This design was run with modified .lib files in place of the original ASAP7 PDK's. Gate delays, capacitances and power were changed (see the excerpt below), so these are not the results of the original ASAP7. The PDK's .lef, .gds and wire RC files are unchanged.

===== src/rtl/regfile_op_sequencer.sv =====
// Register-file operation sequencer: IDLE -> READ -> EXEC -> WRITE, one op in flight.
// Optional MAC (opcode 5) multiplier is built only when RFSEQ_MAC_EN is defined.
module regfile_op_sequencer #(
   parameter int M = 4,
   parameter int W = 8
) (
   input  logic         clk,
   input  logic         rst,
   input  logic         req_valid,
   output logic         req_ready,
   input  logic [2:0]   req_op,
   input  logic [M-1:0] req_dst,
   input  logic [M-1:0] req_src1,
   input  logic [M-1:0] req_src2,
   input  logic [M-1:0] req_src3,
   output logic         done,
   output logic [W-1:0] result,
   output logic         err,
   output logic         zero,
   output logic         rf_read_en,
   output logic [M-1:0] rf_read_reg1,
   output logic [M-1:0] rf_read_reg2,
   output logic [M-1:0] rf_read_reg3,
   input  logic [W-1:0] rf_read_data1,
   input  logic [W-1:0] rf_read_data2,
   input  logic [W-1:0] rf_read_data3,
   output logic         rf_write_en,
   output logic [M-1:0] rf_write_reg,
   output logic [W-1:0] rf_write_data
);

   typedef enum logic [1:0] {S_IDLE, S_READ, S_EXEC, S_WRITE} state_t;
   typedef enum logic [2:0] {
      OP_MOV, OP_ADD, OP_SUB, OP_AND, OP_XOR, OP_MAC, OP_ADD3, OP_READ
   } op_t;

   state_t       state_q, state_d;
   op_t          op_q, op_d;
   logic [M-1:0] dst_q, dst_d;
   logic         req_ready_q, req_ready_d;
   logic         done_q, done_d;
   logic [W-1:0] result_q, result_d;
   logic         err_q, err_d;
   logic         zero_q, zero_d;
   logic         rd_en_q, rd_en_d;
   logic [M-1:0] rd_reg1_q, rd_reg1_d;
   logic [M-1:0] rd_reg2_q, rd_reg2_d;
   logic [M-1:0] rd_reg3_q, rd_reg3_d;
   logic         wr_en_q, wr_en_d;
   logic [M-1:0] wr_reg_q, wr_reg_d;
   logic [W-1:0] wr_data_q, wr_data_d;

   logic [W-1:0] alu_res;
   logic         alu_err;

   always_comb begin
      alu_res = '0;
      alu_err = 1'b0;
      unique case (op_q)
         OP_MOV:  alu_res = rf_read_data1;
         OP_ADD:  alu_res = rf_read_data1 + rf_read_data2;
         OP_SUB:  alu_res = rf_read_data1 - rf_read_data2;
         OP_AND:  alu_res = rf_read_data1 & rf_read_data2;
         OP_XOR:  alu_res = rf_read_data1 ^ rf_read_data2;
`ifdef RFSEQ_MAC_EN
         // Low W bits of the 2W-wide product equal the W-wide product.
         OP_MAC:  alu_res = (rf_read_data1 * rf_read_data2) + rf_read_data3;
`else
         OP_MAC:  begin
            alu_res = '0;
            alu_err = 1'b1;
         end
`endif
         OP_ADD3: alu_res = rf_read_data1 + rf_read_data2 + rf_read_data3;
         OP_READ: alu_res = rf_read_data1;
         default: alu_res = '0;
      endcase
   end

   always_comb begin
      state_d     = state_q;
      op_d        = op_q;
      dst_d       = dst_q;
      req_ready_d = req_ready_q;
      done_d      = done_q;
      result_d    = result_q;
      err_d       = err_q;
      zero_d      = zero_q;
      rd_en_d     = rd_en_q;
      rd_reg1_d   = rd_reg1_q;
      rd_reg2_d   = rd_reg2_q;
      rd_reg3_d   = rd_reg3_q;
      wr_en_d     = wr_en_q;
      wr_reg_d    = wr_reg_q;
      wr_data_d   = wr_data_q;
      unique case (state_q)
         S_IDLE: begin
            if (req_valid && req_ready_q) begin
               op_d        = op_t'(req_op);
               dst_d       = req_dst;
               rd_reg1_d   = req_src1;
               rd_reg2_d   = req_src2;
               rd_reg3_d   = req_src3;
               rd_en_d     = 1'b1;
               req_ready_d = 1'b0;
               state_d     = S_READ;
            end
         end
         S_READ: begin
            rd_en_d = 1'b0;
            state_d = S_EXEC;
         end
         S_EXEC: begin
            // Outputs are registered, so WRITE-cycle signals are loaded here.
            result_d  = alu_res;
            err_d     = alu_err;
            zero_d    = (alu_res == '0);
            done_d    = 1'b1;
            wr_en_d   = !alu_err && (op_q != OP_READ);
            wr_reg_d  = dst_q;
            wr_data_d = alu_res;
            state_d   = S_WRITE;
         end
         S_WRITE: begin
            done_d      = 1'b0;
            wr_en_d     = 1'b0;
            req_ready_d = 1'b1;
            state_d     = S_IDLE;
         end
         default: state_d = S_IDLE;
      endcase
   end

   always_ff @(posedge clk or posedge rst) begin
      if (rst) begin
         state_q     <= S_IDLE;
         op_q        <= OP_MOV;
         dst_q       <= '0;
         req_ready_q <= 1'b1;
         done_q      <= 1'b0;
         result_q    <= '0;
         err_q       <= 1'b0;
         zero_q      <= 1'b0;
         rd_en_q     <= 1'b0;
         rd_reg1_q   <= '0;
         rd_reg2_q   <= '0;
         rd_reg3_q   <= '0;
         wr_en_q     <= 1'b0;
         wr_reg_q    <= '0;
         wr_data_q   <= '0;
      end else begin
         state_q     <= state_d;
         op_q        <= op_d;
         dst_q       <= dst_d;
         req_ready_q <= req_ready_d;
         done_q      <= done_d;
         result_q    <= result_d;
         err_q       <= err_d;
         zero_q      <= zero_d;
         rd_en_q     <= rd_en_d;
         rd_reg1_q   <= rd_reg1_d;
         rd_reg2_q   <= rd_reg2_d;
         rd_reg3_q   <= rd_reg3_d;
         wr_en_q     <= wr_en_d;
         wr_reg_q    <= wr_reg_d;
         wr_data_q   <= wr_data_d;
      end
   end

   assign req_ready     = req_ready_q;
   assign done          = done_q;
   assign result        = result_q;
   assign err           = err_q;
   assign zero          = zero_q;
   assign rf_read_en    = rd_en_q;
   assign rf_read_reg1  = rd_reg1_q;
   assign rf_read_reg2  = rd_reg2_q;
   assign rf_read_reg3  = rd_reg3_q;
   assign rf_write_en   = wr_en_q;
   assign rf_write_reg  = wr_reg_q;
   assign rf_write_data = wr_data_q;

endmodule


===== config.mk =====
export PLATFORM = asap7
export DESIGN_NAME = regfile_op_sequencer
export DESIGN_NICKNAME = d
export VERILOG_FILES = /design/src/rtl/regfile_op_sequencer.sv
export SDC_FILE = /design/constraint.sdc
export NUM_CORES = 1
export LEC_CHECK = 0
export ABC_CLOCK_PERIOD_IN_PS = 1696
export BUFFER_PORTS_ARGS = -buffer_cell BUFx2_ASAP7_75t_R
export CAP_MARGIN = 20
export CORE_MARGIN = 1
export CORE_UTILIZATION = 55
export CORNER = WC
export CTS_CLUSTER_SIZE = 28
export DETAILED_ROUTE_END_ITERATION = 6
export GPL_ROUTABILITY_DRIVEN = 0
export PLACE_DENSITY = 0.82
export SLEW_MARGIN = 20
export SYNTH_ARGS = -nofsm -noshare
export SYNTH_HDL_FRONTEND = slang
export SYNTH_SLANG_ARGS = --single-unit
export WC_NLDM_LIB_FILES = /design/modified/asap7sc7p5t_AO_RVT_SS_nldm_211120.lib /design/modified/asap7sc7p5t_INVBUF_RVT_SS_nldm_220122.lib /design/modified/asap7sc7p5t_OA_RVT_SS_nldm_211120.lib /design/modified/asap7sc7p5t_SIMPLE_RVT_SS_nldm_211120.lib /design/modified/asap7sc7p5t_SEQ_RVT_SS_nldm_220123.lib

===== constraint.sdc =====
# times in ps, capacitances in fF
create_clock -name clk -period 1696 [get_ports clk]
set_input_delay 339.2 -clock clk [delete_from_list [all_inputs] [get_ports clk]]
set_output_delay 339.2 -clock clk [all_outputs]
set_load 3 [all_outputs]

===== asap7_excerpts/config.mk =====
# From asap7/config.mk (excerpt)
# A value set with ?= is a default, which the design's own settings replace.
export DONT_USE_CELLS          = *x1p*_ASAP7* *xp*_ASAP7*
export DONT_USE_CELLS          += SDF* ICG*
export IO_PLACER_H             ?= M4
export IO_PLACER_V             ?= M5
export MIN_ROUTING_LAYER       ?= M2
export MIN_CLK_ROUTING_LAYER   ?= M4
export MAX_ROUTING_LAYER       ?= M7

===== asap7_excerpts/tech.lef =====
# From asap7/lef/asap7_tech_1x_201209.lef (excerpt)
LAYER M2
  TYPE ROUTING ;
  DIRECTION HORIZONTAL ;
  WIDTH 0.018 ;
  PITCH 0.045 0.036 ;
END M2
LAYER M3
  TYPE ROUTING ;
  DIRECTION VERTICAL ;
  PITCH 0.036 ;
  WIDTH 0.018 ;
END M3
LAYER M4
  TYPE ROUTING ;
  DIRECTION HORIZONTAL ;
  PITCH 0.048 ;
  WIDTH 0.024 ;
END M4
LAYER M5
  TYPE ROUTING ;
  DIRECTION VERTICAL ;
  PITCH 0.048 ;
  WIDTH 0.024 ;
END M5
LAYER M6
  TYPE ROUTING ;
  DIRECTION HORIZONTAL ;
  PITCH 0.064 ;
  WIDTH 0.032 ;
END M6
LAYER M7
  TYPE ROUTING ;
  DIRECTION VERTICAL ;
  PITCH 0.064 ;
  WIDTH 0.032 ;
  TYPE ROUTING ;
  DIRECTION VERTICAL ;
END M7
# From asap7/lef/asap7sc7p5t_28_R_1x_220121a.lef (excerpt)
SITE asap7sc7p5t
  CLASS CORE ;
  SIZE 0.054 BY 0.270 ;
END asap7sc7p5t

===== asap7_excerpts/setRC.tcl =====
# From asap7/setRC.tcl (excerpt)
# kohm/um and fF/um, for estimates until the routed wires are extracted.
set_layer_rc -layer M2 -resistance 4.62311E-02 -capacitance 1.84542E-01
set_layer_rc -layer M3 -resistance 3.63251E-02 -capacitance 1.53955E-01
set_layer_rc -layer M4 -resistance 2.03083E-02 -capacitance 1.89434E-01
set_layer_rc -layer M5 -resistance 1.93005E-02 -capacitance 1.71593E-01
set_layer_rc -layer M6 -resistance 1.18619E-02 -capacitance 1.76146E-01
set_layer_rc -layer M7 -resistance 1.25311E-02 -capacitance 1.47030E-01
set_wire_rc -signal -resistance 3.23151E-02 -capacitance 1.73323E-01
set_wire_rc -clock -resistance 5.13971E-02 -capacitance 1.44549E-01

===== asap7_excerpts/modified/cells.lib =====
/* modified .lib (not the original values) */
/* An excerpt, not the whole library; the values are the modified ones that the flow read. It holds,
   for a selection of cell families, the type with the most total area after synthesis of the first
   run. It also covers part of the worst setup path after synthesis of the first run. Delay tables
   are given for some arcs of that path, cut to the rows and columns near its slews and loads. Where
   several tables fit an arc's edges, the slowest sets its delay; tables that set no delay on this
   path are left out. Further tables are examples, with their first few index points only. Units and
   nominal conditions, the same in each file, are given once. Other cells, attributes and tables are
   omitted. */
/* /design/modified/asap7sc7p5t_AO_RVT_SS_nldm_211120.lib (modified) */
library (asap7sc7p5t_AO_RVT_SS_nldm_211120) {
  delay_model : table_lookup;
  capacitive_load_unit (1,ff);
  leakage_power_unit : "1pW";
  time_unit : "1ps";
  voltage_unit : "1V";
  nom_voltage : 0.63;
  lu_table_template (delay_template_7x7_x1) {
    variable_1 : input_net_transition;
    variable_2 : total_output_net_capacitance;
  }
  cell (AO21x1_ASAP7_75t_R) {
    area : 0.08748;
    leakage_power () {
      value : 1579.61;
    }
    pin (Y) {
      direction : output;
      function : "(A1 * A2) + (B)";
    }
    pin (A1) {
      direction : input;
      capacitance : 0.38588;
      rise_capacitance : 0.38588;
      fall_capacitance : 0.380295;
    }
    pin (A2) {
      direction : input;
      capacitance : 0.396189;
      rise_capacitance : 0.39601;
      fall_capacitance : 0.396189;
    }
    pin (B) {
      direction : input;
      capacitance : 0.396856;
      rise_capacitance : 0.394006;
      fall_capacitance : 0.396856;
    }
  }
  cell (AOI221x1_ASAP7_75t_R) {
    area : 0.20412;
    pin (Y) {
      direction : output;
      function : "(!A1 * !B1 * !C) + (!A1 * !B2 * !C) + (!A2 * !B1 * !C) + (!A2 * !B2 * !C)";
      timing () {
        related_pin : "C";
        timing_sense : negative_unate;
        timing_type : combinational;
        when : "(A1 * !A2 * B1 * !B2)";
        cell_rise (delay_template_7x7_x1) {
          index_1 ("10, 20, 40");
          index_2 ("0.72, 1.44");
          values ( \
            "18.2006, 24.5972", \
            "20.5055, 26.8255", \
            "25.2097, 32.0718" \
          );
        }
      }
    }
    pin (A1) {
      direction : input;
      capacitance : 0.615662;
      rise_capacitance : 0.606622;
      fall_capacitance : 0.615662;
    }
    pin (A2) {
      direction : input;
      capacitance : 0.581796;
      rise_capacitance : 0.578869;
      fall_capacitance : 0.581796;
    }
    pin (B1) {
      direction : input;
      capacitance : 0.6166;
      rise_capacitance : 0.61037;
      fall_capacitance : 0.6166;
    }
    pin (B2) {
      direction : input;
      capacitance : 0.586675;
      rise_capacitance : 0.58449;
      fall_capacitance : 0.586675;
    }
    pin (C) {
      direction : input;
      capacitance : 0.612466;
      rise_capacitance : 0.612466;
      fall_capacitance : 0.611195;
    }
  }
}
/* /design/modified/asap7sc7p5t_INVBUF_RVT_SS_nldm_220122.lib (modified) */
library (asap7sc7p5t_INVBUF_RVT_SS_nldm_211120) {
  lu_table_template (delay_template_7x7_x1) {
    variable_1 : input_net_transition;
    variable_2 : total_output_net_capacitance;
  }
  power_lut_template (power_template_7x7_x1) {
    variable_1 : input_transition_time;
    variable_2 : total_output_net_capacitance;
  }
  cell (BUFx2_ASAP7_75t_R) {
    area : 0.0729;
    leakage_power () {
      value : 961.809;
    }
    pin (Y) {
      direction : output;
      function : "A";
      internal_power () {
        related_pin : "A";
        rise_power (power_template_7x7_x1) {
          index_1 ("5, 10");
          index_2 ("1.44, 2.88, 5.76");
          values ( \
            "0.121871, 0.127422, 0.131766", \
            "0.120186, 0.125551, 0.129942" \
          );
        }
      }
    }
    pin (A) {
      direction : input;
      capacitance : 0.420395;
      rise_capacitance : 0.420395;
      fall_capacitance : 0.420291;
    }
  }
  cell (BUFx3_ASAP7_75t_R) {
    area : 0.08748;
    pin (Y) {
      direction : output;
      function : "A";
      timing () {
        related_pin : "A";
        timing_sense : positive_unate;
        timing_type : combinational;
        cell_rise (delay_template_7x7_x1) {
          index_1 ("5, 10, 20");
          index_2 ("1.44, 2.88");
          values ( \
            "15.777, 18.5327", \
            "17.0709, 19.8149", \
            "19.8145, 22.5403" \
          );
        }
      }
    }
    pin (A) {
      direction : input;
      capacitance : 0.487797;
      rise_capacitance : 0.487754;
      fall_capacitance : 0.487797;
    }
  }
  cell (INVx1_ASAP7_75t_R) {
    area : 0.04374;
    leakage_power () {
      value : 388.937;
    }
    pin (Y) {
      direction : output;
      function : "!A";
      timing () {
        related_pin : "A";
        timing_sense : negative_unate;
        timing_type : combinational;
        cell_rise (delay_template_7x7_x1) {
          index_1 ("10, 20");
          index_2 ("0.72, 1.44");
          values ( \
            "13.6954, 19.2174", \
            "17.7957, 23.4337" \
          );
        }
      }
    }
    pin (A) {
      direction : input;
      capacitance : 0.491951;
      rise_capacitance : 0.491951;
      fall_capacitance : 0.491395;
    }
  }
}
/* /design/modified/asap7sc7p5t_OA_RVT_SS_nldm_211120.lib (modified) */
library (asap7sc7p5t_OA_RVT_SS_nldm_211120) {
  lu_table_template (delay_template_7x7_x1) {
    variable_1 : input_net_transition;
    variable_2 : total_output_net_capacitance;
  }
  power_lut_template (power_template_7x7_x1) {
    variable_1 : input_transition_time;
    variable_2 : total_output_net_capacitance;
  }
  cell (OA21x2_ASAP7_75t_R) {
    area : 0.10206;
    leakage_power () {
      value : 2046.46;
    }
    pin (Y) {
      direction : output;
      function : "(A1 * B) + (A2 * B)";
      internal_power () {
        related_pin : "B";
        when : "(!A1 * A2)";
        rise_power (power_template_7x7_x1) {
          index_1 ("5, 10");
          index_2 ("1.44, 2.88, 5.76");
          values ( \
            "0.166561, 0.173878, 0.180695", \
            "0.164231, 0.17129, 0.178225" \
          );
        }
      }
    }
    pin (A1) {
      direction : input;
      capacitance : 0.364234;
      rise_capacitance : 0.360915;
      fall_capacitance : 0.364234;
    }
    pin (A2) {
      direction : input;
      capacitance : 0.385476;
      rise_capacitance : 0.385476;
      fall_capacitance : 0.384923;
    }
    pin (B) {
      direction : input;
      capacitance : 0.377442;
      rise_capacitance : 0.377442;
      fall_capacitance : 0.373138;
    }
  }
  cell (OA31x2_ASAP7_75t_R) {
    area : 0.2187;
    pin (Y) {
      direction : output;
      function : "(A1 * B1) + (A2 * B1) + (A3 * B1)";
      timing () {
        related_pin : "B1";
        timing_sense : positive_unate;
        timing_type : combinational;
        when : "(A1 * !A2 * !A3)";
        cell_fall (delay_template_7x7_x1) {
          index_1 ("10, 20");
          index_2 ("1.44, 2.88");
          values ( \
            "48.0725, 55.1164", \
            "52.0827, 59.1269" \
          );
        }
      }
    }
    pin (A1) {
      direction : input;
      capacitance : 0.583017;
      rise_capacitance : 0.575951;
      fall_capacitance : 0.583017;
    }
    pin (A2) {
      direction : input;
      capacitance : 0.58604;
      rise_capacitance : 0.580612;
      fall_capacitance : 0.58604;
    }
    pin (A3) {
      direction : input;
      capacitance : 0.712904;
      rise_capacitance : 0.712904;
      fall_capacitance : 0.710674;
    }
    pin (B1) {
      direction : input;
      capacitance : 0.330972;
      rise_capacitance : 0.330972;
      fall_capacitance : 0.326924;
    }
  }
}
/* /design/modified/asap7sc7p5t_SIMPLE_RVT_SS_nldm_211120.lib (modified) */
library (asap7sc7p5t_SIMPLE_RVT_SS_nldm_211120) {
  lu_table_template (delay_template_7x7_x1) {
    variable_1 : input_net_transition;
    variable_2 : total_output_net_capacitance;
  }
  cell (AND2x2_ASAP7_75t_R) {
    area : 0.08748;
    leakage_power () {
      value : 1287.32;
    }
    pin (Y) {
      direction : output;
      function : "(A * B)";
      timing () {
        related_pin : "A";
        timing_sense : positive_unate;
        timing_type : combinational;
        cell_fall (delay_template_7x7_x1) {
          index_1 ("5, 10");
          index_2 ("1.44, 2.88");
          values ( \
            "33.0255, 38.2803", \
            "34.8104, 40.0722" \
          );
        }
      }
    }
    pin (A) {
      direction : input;
      capacitance : 0.380372;
      rise_capacitance : 0.380372;
      fall_capacitance : 0.371581;
    }
    pin (B) {
      direction : input;
      capacitance : 0.41683;
      rise_capacitance : 0.416405;
      fall_capacitance : 0.41683;
    }
  }
  cell (FAx1_ASAP7_75t_R) {
    area : 0.20412;
    pin (CON) {
      direction : output;
      function : "(!A * !B) + (!A * !CI) + (!B * !CI)";
      timing () {
        related_pin : "CI";
        timing_sense : negative_unate;
        timing_type : combinational;
        when : "(!A * B)";
        cell_rise (delay_template_7x7_x1) {
          index_1 ("20, 40, 80");
          index_2 ("0.72, 1.44, 2.88, 5.76");
          values ( \
            "23.6895, 30.7371, 44.5427, 71.8518", \
            "28.2377, 35.18, 49.1258, 76.334", \
            "36.2593, 44.5053, 58.3025, 85.7697" \
          );
        }
      }
    }
    pin (SN) {
      direction : output;
      function : "(A * B * !CI) + (A * !B * CI) + (!A * B * CI) + (!A * !B * !CI)";
    }
    pin (A) {
      direction : input;
      capacitance : 1.12655;
      rise_capacitance : 1.12655;
      fall_capacitance : 1.12434;
    }
    pin (B) {
      direction : input;
      capacitance : 1.23265;
      rise_capacitance : 1.23196;
      fall_capacitance : 1.23265;
    }
    pin (CI) {
      direction : input;
      capacitance : 0.935387;
      rise_capacitance : 0.932305;
      fall_capacitance : 0.935387;
    }
  }
  cell (MAJx2_ASAP7_75t_R) {
    area : 0.13122;
    leakage_power () {
      value : 1533.67;
    }
    pin (Y) {
      direction : output;
      function : "(A * B) + (A * C) + (B * C)";
    }
    pin (A) {
      direction : input;
      capacitance : 0.37244;
      rise_capacitance : 0.372248;
      fall_capacitance : 0.37244;
    }
    pin (B) {
      direction : input;
      capacitance : 0.700974;
      rise_capacitance : 0.695346;
      fall_capacitance : 0.700974;
    }
    pin (C) {
      direction : input;
      capacitance : 0.591356;
      rise_capacitance : 0.591356;
      fall_capacitance : 0.590212;
    }
  }
  cell (NAND2x1_ASAP7_75t_R) {
    area : 0.08748;
    leakage_power () {
      value : 897.512;
    }
    pin (Y) {
      direction : output;
      function : "(!A) + (!B)";
      timing () {
        related_pin : "A";
        timing_sense : negative_unate;
        timing_type : combinational;
        cell_rise (delay_template_7x7_x1) {
          index_1 ("5, 10");
          index_2 ("0.72, 1.44, 2.88");
          values ( \
            "16.1529, 21.2748, 31.3027", \
            "17.9272, 23.0931, 33.1626" \
          );
        }
      }
    }
    pin (A) {
      direction : input;
      capacitance : 0.82316;
      rise_capacitance : 0.82316;
      fall_capacitance : 0.794254;
    }
    pin (B) {
      direction : input;
      capacitance : 0.822755;
      rise_capacitance : 0.822673;
      fall_capacitance : 0.822755;
    }
  }
  cell (NOR2x1_ASAP7_75t_R) {
    area : 0.08748;
    leakage_power () {
      value : 1136.13;
    }
    pin (Y) {
      direction : output;
      function : "(!A * !B)";
      timing () {
        related_pin : "A";
        timing_sense : negative_unate;
        timing_type : combinational;
        cell_rise (delay_template_7x7_x1) {
          index_1 ("5, 10");
          index_2 ("0.72, 1.44, 2.88");
          values ( \
            "13.8053, 18.4089, 27.5156", \
            "15.421, 20.0588, 29.2029" \
          );
        }
      }
    }
    pin (A) {
      direction : input;
      capacitance : 0.658143;
      rise_capacitance : 0.639164;
      fall_capacitance : 0.658143;
    }
    pin (B) {
      direction : input;
      capacitance : 0.668958;
      rise_capacitance : 0.668958;
      fall_capacitance : 0.667752;
    }
  }
  cell (OR2x2_ASAP7_75t_R) {
    area : 0.08748;
    pin (Y) {
      direction : output;
      function : "(A) + (B)";
      timing () {
        related_pin : "B";
        timing_sense : positive_unate;
        timing_type : combinational;
        cell_fall (delay_template_7x7_x1) {
          index_1 ("40, 80, 160");
          index_2 ("1.44, 2.88");
          values ( \
            "49.0895, 54.7497", \
            "59.8752, 65.7888", \
            "74.1308, 80.3779" \
          );
        }
      }
    }
    pin (A) {
      direction : input;
      capacitance : 0.345315;
      rise_capacitance : 0.339189;
      fall_capacitance : 0.345315;
    }
    pin (B) {
      direction : input;
      capacitance : 0.355379;
      rise_capacitance : 0.355379;
      fall_capacitance : 0.354645;
    }
  }
  cell (OR3x1_ASAP7_75t_R) {
    area : 0.08748;
    leakage_power () {
      value : 973.409;
    }
    pin (Y) {
      direction : output;
      function : "(A) + (B) + (C)";
    }
    pin (A) {
      direction : input;
      capacitance : 0.400901;
      rise_capacitance : 0.400901;
      fall_capacitance : 0.40036;
    }
    pin (B) {
      direction : input;
      capacitance : 0.372959;
      rise_capacitance : 0.368146;
      fall_capacitance : 0.372959;
    }
    pin (C) {
      direction : input;
      capacitance : 0.37334;
      rise_capacitance : 0.366818;
      fall_capacitance : 0.37334;
    }
  }
  cell (TIEHIx1_ASAP7_75t_R) {
    area : 0.04374;
    leakage_power () {
      value : 1.24137;
    }
    pin (H) {
      direction : output;
      function : "1";
    }
  }
  cell (XNOR2x2_ASAP7_75t_R) {
    area : 0.16038;
    leakage_power () {
      value : 2787.97;
    }
    pin (Y) {
      direction : output;
      function : "(A * B) + (!A * !B)";
      timing () {
        related_pin : "A";
        timing_sense : positive_unate;
        timing_type : combinational;
        when : "B";
        cell_rise (delay_template_7x7_x1) {
          index_1 ("5, 10");
          index_2 ("1.44, 2.88");
          values ( \
            "34.4817, 40.8453", \
            "35.9127, 42.2786" \
          );
        }
      }
    }
    pin (A) {
      direction : input;
      capacitance : 0.857081;
      rise_capacitance : 0.856308;
      fall_capacitance : 0.857081;
    }
    pin (B) {
      direction : input;
      capacitance : 0.815851;
      rise_capacitance : 0.815851;
      fall_capacitance : 0.734966;
    }
  }
}
/* /design/modified/asap7sc7p5t_SEQ_RVT_SS_nldm_220123.lib (modified) */
library (asap7sc7p5t_SEQ_RVT_SS_nldm_220123) {
  lu_table_template (delay_template_7x7) {
    variable_1 : input_net_transition;
    variable_2 : total_output_net_capacitance;
  }
  power_lut_template (passive_power_template_7x1) {
    variable_1 : input_transition_time;
  }
  cell (DFFASRHQNx1_ASAP7_75t_R) {
    area : 0.37908;
    leakage_power () {
      value : 2602.85;
    }
    pin (QN) {
      direction : output;
      function : "IQN";
      timing () {
        related_pin : "CLK";
        timing_sense : non_unate;
        timing_type : rising_edge;
        cell_rise (delay_template_7x7) {
          index_1 ("5, 10, 20");
          index_2 ("0.72, 1.44");
          values ( \
            "66.3618, 73.5169", \
            "67.9827, 75.1508", \
            "71.2548, 78.4297" \
          );
        }
      }
    }
    pin (CLK) {
      direction : input;
      capacitance : 0.303787;
      rise_capacitance : 0.303787;
      fall_capacitance : 0.303377;
      internal_power () {
        when : "(!D * !RESETN * !SETN * !QN)";
        rise_power (passive_power_template_7x1) {
          index_1 ("5, 10, 20");
          values ( \
            "0.297175, 0.294974, 0.291488" \
          );
        }
      }
    }
    pin (D) {
      direction : input;
      capacitance : 0.369468;
      rise_capacitance : 0.369468;
      fall_capacitance : 0.365185;
    }
    pin (RESETN) {
      direction : input;
      capacitance : 0.492817;
      rise_capacitance : 0.492817;
      fall_capacitance : 0.490746;
    }
    pin (SETN) {
      direction : input;
      capacitance : 0.718487;
      rise_capacitance : 0.718487;
      fall_capacitance : 0.71813;
    }
    ff (IQN,IQNN) {
      clear : "!SETN";
      clocked_on : "CLK";
      next_state : "!D";
      preset : "!RESETN";
    }
  }
}

The following results are with the modified .lib, not the original.
## Yosys cells after proc, flatten, opt, wreduce, memory -nomap -nowiden

Index checks and enable logic that the tools add are counted.

- Equality and inequality tests: 12
- Reduce and logical (&&, ||, !) cells: 13
- Add/sub/neg operators: 3
- Bitwise logic cells: 2
- Multiplexer cells: 10

Operators by type and width:

| operator | count |
|---|---|
| $pmux W8 S7 | 1 |
| $add A8 B8 Y8 | 2 |
| $eq A3 B3 Y1 const B | 4 |
| $and A8 B8 Y8 | 1 |
| $logic_not A8 Y1 | 1 |
| $pmux W1 S2 | 4 |
| $pmux W2 S4 | 1 |
| $sub A8 B8 Y8 | 1 |
| $xor A8 B8 Y8 | 1 |
| $eq A3 B2 Y1 const B | 2 |
| $reduce_and A2 Y1 | 3 |
| $reduce_bool A2 Y1 | 3 |
| $eq A2 B2 Y1 const B | 2 |
| $eq A3 B1 Y1 const B | 1 |
| $logic_not A3 Y1 | 1 |
| $mux W1 | 3 |
| $ne A3 B3 Y1 const B | 1 |
| $eq A2 B1 Y1 const B | 1 |
| $logic_and A1 B1 Y1 | 2 |
| $logic_not A2 Y1 | 1 |
| $mux W2 | 1 |
| $ne A2 B2 Y1 const B | 1 |
| $reduce_or A2 Y1 | 1 |
| $logic_not A1 Y1 | 1 |

- Flip-flop bits (word level): 39
- Bits of input ports: 46

## Depth between registers and ports, before layout

Gate-level depths: netlist of the first run.

- Depth in word-level cells: 5
- Mapped depth: 19

## Least setup slack after synthesis of the first run

No wires, ideal clock.

- Path type: input port to flip-flop
- Start: in rf_read_data1[0]
- End: reg zero_q (netlist: zero)
- Arrival time: 954.3 ps
- Required time: 1667.8 ps
- Setup slack: 713.6 ps
- Buffers on the path: 1
- Stages: 16
- Setup time: 28.2 ps
- Cell sequence: AND2x2 > FAx1 > FAx1 > OR2x2 > OA31x2 > MAJx2 > INVx1 > FAx1 > AND2x2 > AO21x1 > AO32x1 > AO32x1 > AOI221x1 > AND5x1 > AO32x1 > BUFx3

- Cells in the longest elaborated chain, start to end: 4
- Elaborated cells between the ends (all ways): 7

RTL lines:

| element | RTL line | text |
|---|---|---|
| start: declaration | 24 | `input logic [W-1:0] rf_read_data1,` |
| $add A8 B8 Y8 | 61, 74 |  |
| $add A8 B8 Y8 | 74 | `OP_ADD3: alu_res = rf_read_data1 + rf_read_data2 + rf_read_data3;` |
| $pmux W8 S7 * | 59 | `unique case (op_q)` |
| $logic_not A8 Y1 * | 117 | `zero_d = (alu_res == '0);` |
| end signal: assignment | 159 | `zero_q <= zero_d;` |
| end: declaration | 44 | `logic zero_q, zero_d;` |

Mark *: on every way between the ends. The rest lies on a longest branch, timed or not.
A chain may end at the register's enable or synchronous reset.

## Worst setup path in the final report of the first run

- Start: in rf_read_data2[0]
- End: reg zero_q (netlist: zero)

- Cells in the longest elaborated chain, start to end: 4
- Elaborated cells between the ends (all ways): 7

RTL lines:

| element | RTL line | text |
|---|---|---|
| start: declaration | 25 | `input logic [W-1:0] rf_read_data2,` |
| $add A8 B8 Y8 | 61, 74 |  |
| $add A8 B8 Y8 | 74 |  |
| $pmux W8 S7 * | 59 |  |
| $logic_not A8 Y1 * | 117 |  |

Marked as above.

## The excerpt's cells in the synthesized netlist of the first run

Cells by type:

| cell type | count | area (um2) |
|---|---|---|
| DFFASRHQNx1 | 39 | 14.784 |
| BUFx2 | 48 | 3.499 |
| OA21x2 | 33 | 3.368 |
| NAND2x1 | 35 | 3.062 |
| AO21x1 | 30 | 2.624 |
| INVx1 | 57 | 2.493 |
| XNOR2x2 | 12 | 1.925 |
| MAJx2 | 13 | 1.706 |
| FAx1 | 7 | 1.429 |
| AND2x2 | 13 | 1.137 |
| NOR2x1 | 8 | 0.700 |
| OA31x2 | 1 | 0.219 |
| AOI221x1 | 1 | 0.204 |
| BUFx3 | 2 | 0.175 |
| OR3x1 | 2 | 0.175 |
| OR2x2 | 1 | 0.087 |
| TIEHIx1 | 1 | 0.044 |
| other types (18) | 66 | 8.442 |
| all cells | 369 | 46.073 |

## Cell delays on the worst setup path before layout of the first run

No wires, ideal clock.

- Path type: input port to flip-flop
- Input arrival: 339.2 ps

Arc by arc:

| cell type | pins | transitions | input transition (ps) | fanout | output load (fF) | cell delay (ps) |
|---|---|---|---|---|---|---|
| AND2x2 | A -> Y | fall -> fall | 0.0 | 3 | 2.00 | 33.3 |
| FAx1 | CI -> CON | fall -> rise | 20.2 | 2 | 1.52 | 31.6 |
| FAx1 | CI -> SN | rise -> fall | 55.7 | 4 | 2.02 | 81.7 |
| OR2x2 | B -> Y | fall -> fall | 56.3 | 1 | 0.33 | 49.0 |
| OA31x2 | B1 -> Y | fall -> fall | 14.5 | 2 | 1.45 | 49.9 |
| MAJx2 | C -> Y | fall -> fall | 23.5 | 2 | 1.08 | 33.4 |
| INVx1 | A -> Y | fall -> rise | 12.8 | 1 | 0.93 | 16.5 |
| FAx1 | CI -> SN | rise -> fall | 21.0 | 1 | 0.42 | 37.9 |
| AND2x2 | B -> Y | fall -> fall | 22.9 | 1 | 0.40 | 34.8 |
| AO21x1 | B -> Y | fall -> fall | 13.3 | 1 | 0.31 | 27.9 |
| AO32x1 | B1 -> Y | fall -> fall | 11.3 | 1 | 0.31 | 37.3 |
| AO32x1 | B1 -> Y | fall -> fall | 13.4 | 1 | 0.61 | 39.8 |
| AOI221x1 | C -> Y | fall -> rise | 16.8 | 2 | 1.19 | 23.9 |
| AND5x1 | D -> Y | rise -> rise | 37.5 | 1 | 0.32 | 68.6 |
| AO32x1 | A3 -> Y | rise -> rise | 22.2 | 1 | 0.49 | 32.1 |
| BUFx3 | A -> Y | rise -> rise | 18.3 | 1 | 0.37 | 17.3 |

- Arrival time: 954.3 ps
- Required time: 1667.8 ps
- Setup slack: 713.6 ps

The following results are with the modified .lib, not the original.
==> results of run 1 <==
==> worst max-delay path by stage <==
stage / endpoint / slack (ps)
after detailed placement: zero / 654
after global routing: zero / 673
after global placement: zero / 673
after floorplan: zero / 714
final: zero / 706
after CTS: zero / 710
==> area by class of cell <==
| cell class | instances | area [um2] |
|---|---|---|
| sequential | 39 | 14.8 |
| clock buffer | 8 | 0.787 |
| tie | 39 | 1.71 |
| tap | 66 | 1.92 |
| timing repair buffer | 86 | 6.43 |
| fill | 483 | 28.1 |
| inverter | 59 | 2.64 |
| multi-input combinational | 220 | 24.9 |
==> power groups by stage <==
stage               Clock (mW)  Combinational [mW]  Sequential [mW]
floorplan                    0              0.0839           0.0592
global placement             0              0.0863           0.0626
detailed placement           0              0.0876           0.0627
CTS                     0.0106              0.0879           0.0620
global route            0.0111              0.0921           0.0628
finish                  0.0105              0.0877           0.0621
==> stage by stage <==
stage	std cells	setup WS [ps]	hold WS [ps]	cell area, um2
after floorplan	407	714	67.5	47.7
after global placement	507	673	70.4	52.1
after detailed placement	507	654	71.3	52.1
after CTS	515	710	72.3	52.9
after global routing	517	673	74.1	53.2
final	517	706	72.2	53.2
==> routing by layer <==
| metal | share of wire | global-route usage | vias to the layer above | routed length [um] |
|---|---|---|---|---|
| M1 | - | - | 1265 | - |
| M2 | 0.37 | 0.187 | 1824 | 317 |
| M3 | 0.48 | 0.166 | 214 | 412 |
| M4 | 0.11 | 0.0349 | 51 | 96 |
| M5 | 0.044 | 0.0258 | 0 | 38 |
| M6 | 0 | 0 | 0 | 0 |
| M7 | 0 | 0 | - | 0 |
==> cell families after synthesis <==
family / after synthesis / share of synthesized area
buffers and inverters: 109 / 0.137
AO/OA/AOI/OAI: 96 / 0.227
AND/OR/NAND/NOR: 75 / 0.144
flip-flops: 39 / 0.321
XOR/XNOR: 29 / 0.103
adder cells (fa/ha/maj): 20 / 0.0680
other: 1 / 0.000949
==> layout by cell type, fill, tap and decap left out <==
cell,count
OR4x1,1
OAI21x1,3
AO222x2,1
MAJx2,13
XOR2x1,1
AOI21x1,5
AO221x1,6
NOR2x1,8
AND2x2,13
AO32x1,4
BUFx8,2
BUFx3,1
AO22x1,4
AOI221x1,1
OR3x1,2
NAND2x1,35
AO21x1,30
BUFx2,89
OA211x2,4
OR2x2,1
AOI22x1,2
INVx3,1
AND5x1,1
INVx1,56
AND4x1,2
FAx1,7
BUFx6f,2
OAI22x1,2
OA21x2,33
XNOR2x2,12
AND3x1,12
XOR2x2,11
TIEHIx1,39
DFFASRHQNx1,39
OA31x2,1
INVx2,2
XNOR2x1,5
==> reports/metrics.csv, run 1 <==
stage;metric;value;unit
clock_network;Reg clk slew, reported paths;32;ps
grt;Global Route Usage Sum;0.0846;
place;HPWL Detailed;679;um
cells_and_area;Final Util;0.654;
route;Pre-antenna DRT Iters;3;
clock_network;Worst-Skew Late Latency;50;ps
clock_network;CTS tree;done;
critical_path;CP Buf/Inv Count;2;
critical_path;end of the worst register-to-register path;zero;
route;drt drc;0;
critical_path;Critical Path RT;1721;ps
floorplanning;site row count;33;
clock_network;CTS Buf Count;5;
synthesis;Yosys warnings;1;
power;Pint;104;uW
grt;pin count of the biggest net entering global routing;40;
synthesis;ys flop type;DFFASRHQNx1;
route;DR vias;3354;
floorplanning;core area;81.3;um2
synthesis;Post-synth top cells;INVx1, BUFx2, DFFASRHQNx1;
power;sequential power share;0.388;
grt;first-pass GRT wire length;1.39;mm
synthesis;top cells by area, synth;DFFASRHQNx1, BUFx2, OA21x2;
critical_path;flop2flop setup slack;1125;ps
critical_path;launching point of the worst reg2reg path;op_q[1];
power;Pwr per Cell Area;3010;mW/mm2
cells_and_area;Layout area overhead;15.5;%
critical_path;Levels on crit path;16;
synthesis;count of different cell masters after synthesis;35;
floorplanning;Die Ht;11.2;um
timing;Slew @ Worst Pin;177;ps
synthesis;FF+latch count, synth;39;
route;Avg WL per Cell;1.67;um
route;DRT iter0 DRCs;84;
flow_run;max-cap viol count;0;
grt;vias in the first global route;3139;
clock_network;clock root cell;BUFx2;
power;Net Sw Frac;0.346;
power;combinational power share;0.547;
timing;slew margin rel.;0.447;
route;Routed WL;864;um
floorplanning;Top Ports;84;
critical_path;CP cell instances;BUFx2, AND2x2, FAx1, FAx1, OR2x2, OA31x2, MAJx2, INVx1, FAx1, AND2x2, AO21x1, AO32x1, AO32x1, AOI221x1, AND5x1, AO32x1;
timing;Pins Over Slew Limit;0;
cells_and_area;layout cell share with drive strength beyond 1;0.412;
critical_path;Arr. time, crit path;1015;ps
cells_and_area;# diodes;0;
power;leak pwr;333;nW
critical_path;Slowest cell on crit path;FAx1;
synthesis;sequential area share after synthesis;0.321;
timing;fin crit period;990;ps
power;total power;160;uW
critical_path;Startpoint Class;input pin;
critical_path;Worst Path Class, Setup;input pin to flop;
synthesis;Syn Inst Count;369;
worst_hold_path;hold path start;err;
synthesis;share of the synthesized area in the top cell type;0.321;
synthesis;Post-synth ARST share;1.00;
timing;Final Setup Violations;0;
timing;RSZ-0062 raised after global routing;false;
cells_and_area;nets;503;
clock_network;CTS sink cnt;39;
critical_path;CP Launch Point;rf_read_data2[0];
power;worst vdd ir;0.996;mV
worst_hold_path;Hold Path Stages;1;
power;clock share of power;0.065;
route;vias per cell;6.49;
floorplanning;Initial Util;0.567;
synthesis;Syn Area/Cell;0.125;um2
power;switching power of the nets;55.5;uW
cells_and_area;max FFs per register;8;
critical_path;Crit Path Max Fanout;4;
worst_hold_path;HP Class;flop to flop;
timing;final setup TNS;0;ps
floorplanning;die width;11.2;um
critical_path;Worst Setup End Kind;flop;
run_status;status;finished, final reports clean;
worst_hold_path;Worst Hold End;err;
place;input/output buffers;83;
clock_network;post-cts sizing count;0;
timing;Final Cycle Share;0.584;
clock_network;cts hold-fix bufs;0;
clock_network;post-CTS setup buffer count;0;
timing;skew final;4.41;ps
clock_network;H-Tree Depth;2;
timing;Max Clk Rate;1.01;GHz
synthesis;cell taking the most area after synthesis;DFFASRHQNx1;
clock_network;clk buf depth;2;
floorplanning;Die Area;124;um2
synthesis;synthesized cell area;46.1;um2
grt;total global routing overflow;0;
route;Routed Antenna Nets;0;
critical_path;FF-to-FF path depth;8;
critical_path;Max stage delay on crit path;90;ps
critical_path;critical path's top delay family;compound AO/OA/AOI/OAI gates;
synthesis;most common cell in the netlist;INVx1;
timing;Fin. Hold Viols;0;
No activity file was read; power rests on OpenSTA's default activity.
==> run 2: changes to the inputs <==
- ABC_AREA: default -> 1
- ABC_CLOCK_PERIOD_IN_PS: 1696 -> 908
- CORE_UTILIZATION: 55 -> 51
- PLACE_DENSITY: 0.82 -> 0.79
- clock period: 1696 -> 908 ps (I/O delays scaled with it)
The following results are with the modified .lib, not the original.
==> run 2 against run 1 <==
Net effect: synthesized cell count rose by 25%; setup slack got worse by 500 ps; non-clock buffer count fell by 2; total power fell by 52%; clock power rose by 30%; highest routed layer unchanged.
==> reports/metrics.csv, run 2 <==
stage;metric;value;unit;change
run_status;status;finished, final reports clean;;unchanged
clock_network;Reg clk slew, reported paths;29;ps;was 32 ps
cells_and_area;layout cell share with drive strength beyond 1;0.247;;was 0.412
critical_path;Worst Setup End Kind;flop;;unchanged
route;vias per cell;6.24;;was 6.49
route;drt drc;0;;unchanged
floorplanning;core area;102;um2;was 81.3 um2
clock_network;H-Tree Depth;2;;unchanged
timing;Slew @ Worst Pin;203;ps;was 177 ps
grt;M3 Use GR;0.172;;was 0.166
clock_network;clock root cell;BUFx2;;unchanged
floorplanning;Die Area;151;um2;was 124 um2
critical_path;most frequent CP cell;FAx1;;
timing;skew final;3.90;ps;was 4.41 ps
floorplanning;Initial Util;0.528;;was 0.567
timing;slew margin rel.;0.365;;was 0.447
route;DR vias;3818;;was 3354
cells_and_area;# diodes;0;;unchanged
critical_path;Critical Path RT;931;ps;was 1721 ps
worst_hold_path;HP Class;flop to flop;;unchanged
critical_path;critical path's top delay family;adder cells;;was compound AO/OA/AOI/OAI gates
clock_network;CTS tree;done;;unchanged
critical_path;Max stage delay on crit path;89;ps;was 90 ps
grt;Global Route Usage Sum;0.0840;;was 0.0846
timing;Fin. Hold Viols;0;;unchanged
timing;final setup TNS;0;ps;unchanged
grt;first-pass GRT wire length;1.69;mm;was 1.39 mm
synthesis;top cells by area, synth;DFFASRHQNx1, NOR2x1, AOI21x1;;was DFFASRHQNx1, BUFx2, OA21x2
critical_path;Arr. time, crit path;724;ps;was 1015 ps
timing;RSZ-0062 raised after global routing;false;;unchanged
grt;M2 usage;0.190;;was 0.187
critical_path;Slowest cell on crit path;FAx1;;unchanged
critical_path;Startpoint Class;input pin;;unchanged
clock_network;post-cts sizing count;0;;unchanged
critical_path;CP Buf/Inv Count;3;;was 2
cells_and_area;# fillers;583;;was 483
route;DRT iter0 DRCs;54;;was 84
clock_network;CTS sink cnt;39;;unchanged
cells_and_area;most frequent cells in the layout;BUFx2, INVx1, NOR2x1;;was BUFx2, INVx1, DFFASRHQNx1, TIEHIx1, NAND2x1
synthesis;cell taking the most area after synthesis;DFFASRHQNx1;;unchanged
timing;Max Clk Rate;1.43;GHz;
synthesis;ys flop type;DFFASRHQNx1;;unchanged
critical_path;Worst Path Class, Setup;input pin to flop;;unchanged
synthesis;Yosys warnings;1;;unchanged
grt;vias in the first global route;3810;;was 3139
route;Routed Antenna Nets;0;;unchanged
grt;total global routing overflow;0;;unchanged
grt;pin count of the biggest net entering global routing;40;;unchanged
grt;GRT M4 Usage;0.0284;;was 0.0349
synthesis;FF+latch count, synth;39;;unchanged
route;Pre-antenna DRT Iters;3;;unchanged
clock_network;CTS Buf Count;5;;unchanged
timing;fin crit period;701;ps;
cells_and_area;register area;14.8;um2;unchanged
floorplanning;site row count;37;;was 33
timing;Hold WS;72.0;ps;was 72.2 ps
route;Avg WL per Cell;1.62;um;was 1.67 um
clock_network;clk buf depth;2;;unchanged
synthesis;Post-synth ARST share;1.00;;unchanged
critical_path;Crit Path Max Fanout;4;;unchanged
cells_and_area;Layout area overhead;12.1;%;was 15.5%
route;Routed WL;991;um;was 864 um
power;leak pwr;463;nW;was 333 nW
floorplanning;Die Ht;12.3;um;was 11.2 um
synthesis;Syn Inst Count;460;;was 369
clock_network;Worst-Skew Late Latency;49;ps;was 50 ps
synthesis;share of the synthesized area in the top cell type;0.275;;was 0.321
clock_network;post-CTS setup buffer count;0;;unchanged
synthesis;synthesized cell area;53.8;um2;was 46.1 um2
timing;Final Cycle Share;0.772;;
floorplanning;Top Ports;84;;unchanged
floorplanning;die width;12.3;um;was 11.2 um
synthesis;count of different cell masters after synthesis;36;;was 35
cells_and_area;max FFs per register;8;;unchanged
cells_and_area;leading cell type in the layout, fill and taps excluded;BUFx2;;unchanged
synthesis;most common cell in the netlist;INVx1;;unchanged
power;Pwr per Cell Area;1270;mW/mm2;was 3010 mW/mm2
clock_network;cts hold-fix bufs;0;;unchanged
flow_run;max-cap viol count;0;;unchanged
place;HPWL Detailed;857;um;was 679 um
critical_path;CP cell instances;BUFx2, INVx1, NOR2x1, FAx1, FAx1, XOR2x2, INVx1, OAI21x1, AOI21x1, FAx1, AOI22x1, NAND3x1, AOI211x1, NAND3x1, NOR2x1, AO31x2;;was BUFx2, AND2x2, FAx1, FAx1, OR2x2, OA31x2, MAJx2, INVx1, FAx1, AND2x2, AO21x1, AO32x1, AO32x1, AOI221x1, AND5x1, AO32x1
timing;Final Setup Violations;0;;unchanged
timing;Pins Over Slew Limit;0;;unchanged
cells_and_area;area of the multi-input gates;31.1;um2;was 24.9 um2
power;worst vdd ir;0.526;mV;was 0.996 mV
synthesis;Syn Area/Cell;0.117;um2;was 0.125 um2
place;input/output buffers;83;;unchanged
synthesis;sequential area share after synthesis;0.275;;was 0.321
cells_and_area;nets;592;;was 503
grt;global route hottest layer;M2;;unchanged
synthesis;Post-synth top cells;INVx1, NOR2x1, BUFx2;;was INVx1, BUFx2, DFFASRHQNx1
## run 2: cell types whose count changed after synthesis, moves of 12 or more
cell and change:
AO21x1 +12, AOI21x1 +35, NOR2x1 +55, OA21x2 -30
OAI21x1 +22, INVx1 +18
## run 2: worst paths after layout
| check | start | end | slack (ps) | depth (start not counted) |
|---|---|---|---|---|
| max | rf_read_data1[0] | zero | 207 | 16 |
| min | rf_read_en | rf_read_en | 72 | 1 |
| max reg2reg | state_q[1] | err | 439 | 5 |
| min reg2reg | rf_read_en | rf_read_en | 72 | 1 |
| max in group asynchronous | rst | req_ready | 687 | 3 |
| min in group asynchronous | rst | rf_write_reg[1] | 160 | 3 |
## run 2: final cells by class
type,instances,area share
clock buffers,6,0.00725
well taps,74,0.0358
tie cells,39,0.0283
flip-flops and latches,39,0.245
multi-input cells,286,0.515
repair buffers,84,0.102
inverters,84,0.0665
## run 2: kinds of logic (layout without fill, tap and decap cells)
kind of cell,count (synthesis),count (layout),synth area share
AND/OR/NAND/NOR,142,142,0.258
buffers and inverters,134,174,0.147
adder cells (fa/ha/maj),11,11,0.0363
flip-flops,39,39,0.275
other,1,39,0.000813
XOR/XNOR,8,8,0.0238
AO/OA/AOI/OAI,125,125,0.259
## run 2: layer usage
metal	wire (um)	vias to the layer above
M1	-	1523
M2	364	2048
M3	484	203
M4	102	44
M5	39	0
M6	0	0
M7	0	-
## run 2: per-stage QoR
| stage | power (mW) | cell area, um2 | util | setup WS [ps] | instances |
|---|---|---|---|---|---|
| after floorplan | 0.0589 | 55.5 | - | 217 | 498 |
| after global placement | 0.0637 | 59.9 | 0.587 | 159 | 606 |
| after detailed placement | 0.0642 | 59.9 | 0.587 | 153 | 606 |
| after CTS | 0.0772 | 60.3 | 0.592 | 207 | 612 |
| after global routing | 0.0803 | 60.3 | 0.592 | 187 | 612 |
| final | 0.0769 | 60.3 | 0.592 | 207 | 612 |
## run 2: power breakdown
group	total, mW	internal, mW	switching (mW)
registers	0.0339	0.0338	0.0000194
logic	0.0295	0.0117	0.0173
clock network	0.0136	0.00469	0.00887
==> run 3: changes to the inputs <==
- ABC_AREA: 1 -> 0
- ABC_CLOCK_PERIOD_IN_PS: 908 -> 612
- CORE_UTILIZATION: 51 -> 50
- clock period: 908 -> 612 ps (I/O delays scaled with it)
The following results are with the modified .lib, not the original.
==> run 3 against run 2 <==
Net effect: the flow now finishes with violations (setup timing); sequential share of layout area rose by 1.3 points; total power rose to 6.0 times the previous value; highest routed layer unchanged; largest power group is now combinational logic; critical endpoint unchanged; global-route usage rose by 0.097 points; register-to-register slack got worse by 310 ps.
==> reports/metrics.csv, run 3 (synthesized netlist as in run 1, its figures left out) <==
stage;metric;value;unit;change
power;worst vdd ir;2.91;mV;was 0.526 mV
clock_network;CTS tree;done;;unchanged
grt;Global Route Usage Sum;0.0849;;was 0.0840
critical_path;Critical Path RT;637;ps;was 931 ps
floorplanning;Die Area;135;um2;was 151 um2
worst_hold_path;HP Class;flop to flop;;unchanged
clock_network;H-Tree Depth;2;;unchanged
clock_network;clk buf depth;2;;unchanged
cells_and_area;Finished Layout Cells;560;;was 612
place;HPWL Detailed;731;um;was 857 um
power;leak pwr;368;nW;was 463 nW
route;Routed Antenna Nets;0;;unchanged
critical_path;flop2flop setup slack;132;ps;was 439 ps
timing;fin crit period;682;ps;
power;Pwr per Cell Area;8050;mW/mm2;was 1270 mW/mm2
floorplanning;die width;11.6;um;was 12.3 um
worst_hold_path;hold path start;rf_read_en;;unchanged
route;DRT iter0 DRCs;109;;was 54
timing;Final Cycle Share;1.11;;
cells_and_area;layout cell share with drive strength beyond 1;0.469;;was 0.247
grt;total global routing overflow;0;;unchanged
critical_path;Worst Setup End Kind;flop;;unchanged
route;DR vias;3460;;was 3818
flow_run;max-cap viol count;0;;unchanged
power;combinational power share;0.583;;was 0.383
critical_path;Worst Path Class, Setup;input pin to flop;;unchanged
critical_path;Startpoint Class;input pin;;unchanged
timing;Slew @ Worst Pin;178;ps;was 203 ps
clock_network;CTS sink cnt;39;;unchanged
floorplanning;core area;90.3;um2;was 102 um2
route;Routed WL;919;um;was 991 um
timing;Final Setup Violations;4;;was 0
route;Avg WL per Cell;1.64;um;was 1.62 um
power;clock share of power;0.063;;was 0.176
timing;PnR worst setup slack;-69.9;ps;was 207 ps
clock_network;Reg clk slew, reported paths;31;ps;was 29 ps
place;input/output buffers;83;;unchanged
cells_and_area;# diodes;0;;unchanged
route;Pre-antenna DRT Iters;4;;was 3
critical_path;CP Launch Point;rf_read_data2[0];;was rf_read_data1[0]
grt;vias in the first global route;3296;;was 3810
critical_path;critical path capture point;zero;;unchanged
power;switching power of the nets;158;uW;was 26.2 uW
timing;slew margin rel.;0.443;;was 0.365
timing;Fin. Hold Viols;0;;unchanged
clock_network;cts hold-fix bufs;0;;unchanged
grt;first-pass GRT wire length;1.52;mm;was 1.69 mm
floorplanning;Die Ht;11.6;um;was 12.3 um
place;dpl ws;-142;ps;was 153 ps
route;vias per cell;6.18;;was 6.24
floorplanning;Top Ports;84;;unchanged
critical_path;FF-to-FF path depth;10;;was 5
timing;Pins Over Slew Limit;0;;unchanged
place;Placed Cells;547;;was 606
clock_network;Worst-Skew Late Latency;51;ps;was 49 ps
run_status;status;finished, violations left;;was finished, final reports clean
cells_and_area;Layout area overhead;24.3;%;was 12.1%
run_status;failing checks;setup timing;;
cells_and_area;max FFs per register;8;;unchanged
critical_path;end of the worst register-to-register path;zero;;was err
floorplanning;Initial Util;0.510;;was 0.528
power;sequential power share;0.354;;was 0.441
power;Net Sw Frac;0.342;;was 0.341
timing;Max Clk Rate;1.47;GHz;
critical_path;launching point of the worst reg2reg path;op_q[1];;was state_q[1]
cells_and_area;nets;542;;was 592
timing;skew final;3.82;ps;was 3.90 ps
power;Pint;303;uW;was 50.2 uW
clock_network;clock root cell;BUFx2;;unchanged
cells_and_area;most frequent cells in the layout;BUFx2, INVx1, BUFx3;;was BUFx2, INVx1, NOR2x1
clock_network;CTS Buf Count;5;;unchanged
cells_and_area;Final Util;0.634;;was 0.592
floorplanning;site row count;35;;was 37
timing;RSZ-0062 raised after global routing;true;;was false
critical_path;Arr. time, crit path;707;ps;was 724 ps
critical_path;Crit Path Max Fanout;3;;was 4
route;drt drc;0;;unchanged
grt;pin count of the biggest net entering global routing;40;;unchanged
cells_and_area;# fillers;500;;was 583
cells_and_area;leading cell type in the layout, fill and taps excluded;BUFx2;;unchanged
-- run 3: layer usage --
layer	wire length (um)	GRT usage	vias to the layer above
M3	459	0.176	217
M2	321	0.188	1856
M6	0	0	0
M4	102	0.0296	45
M1	-	-	1342
M7	0	0	-
M5	35	0.0211	0
-- run 3: stage by stage --
stage	TNS [ps]	hold WS, ps	power (mW)	area, um2
2_1_floorplan	-278	67.5	0.398	47.9
3_3_place_gp	-368	70.9	0.427	55.6
3_5_place_dp	-420	72.7	0.432	55.6
4_1_cts	-93.2	72.4	0.461	57.3
5_1_grt	-154	75.9	0.478	57.3
6_report	-108	72.2	0.461	57.3
-- run 3: worst max-delay path: stages --
cell      delay (ps)
BUFx12f           14
AND2x4            31
FAx1              33
FAx1              49
BUFx3             25
OR2x2             35
OA31x2            47
MAJx2             32
INVx2             14
FAx1              40
AND2x2            37
AO21x1            28
AO32x1            38
AO32x1            42
AOI221x1          23
AND5x1            63
AO32x1            32
-- run 3: power by group through the flow --
stage	Clock [mW]	Combinational, mW	Sequential (mW)
global route	0.0311	0.282	0.166
finish	0.0291	0.269	0.163
detailed placement	0	0.267	0.165
floorplan	0	0.234	0.164
global placement	0	0.263	0.165
CTS	0.0290	0.269	0.163
-- run 3: worst min path at each step --
stage	endpoint	slack [ps]	depth (start not counted)
floorplan	rf_read_en	68	1
global placement	rf_read_en	71	1
detailed placement	err	73	1
CTS	rf_read_en	72	1
global route	err	76	1
finish	rf_read_en	72	1
-- run 3: cell type report --
cell class | count | area (um2) | share of cell area
clock buffers | 8 | 0.787 | 0.0137
inverters | 59 | 2.73 | 0.0476
repair buffers | 125 | 10.1 | 0.176
well taps | 70 | 2.04 | 0.0356
multi-input cells | 220 | 25.1 | 0.439
flip-flops and latches | 39 | 14.8 | 0.258
tie cells | 39 | 1.71 | 0.0298
-- run 3: what timing repair did --
item | in CTS | in global routing
pin swaps | 18 | 9
setup buffers | 6 | 0
setup endpoints to repair | 4 | 4
gates resized for setup | 12 | 0
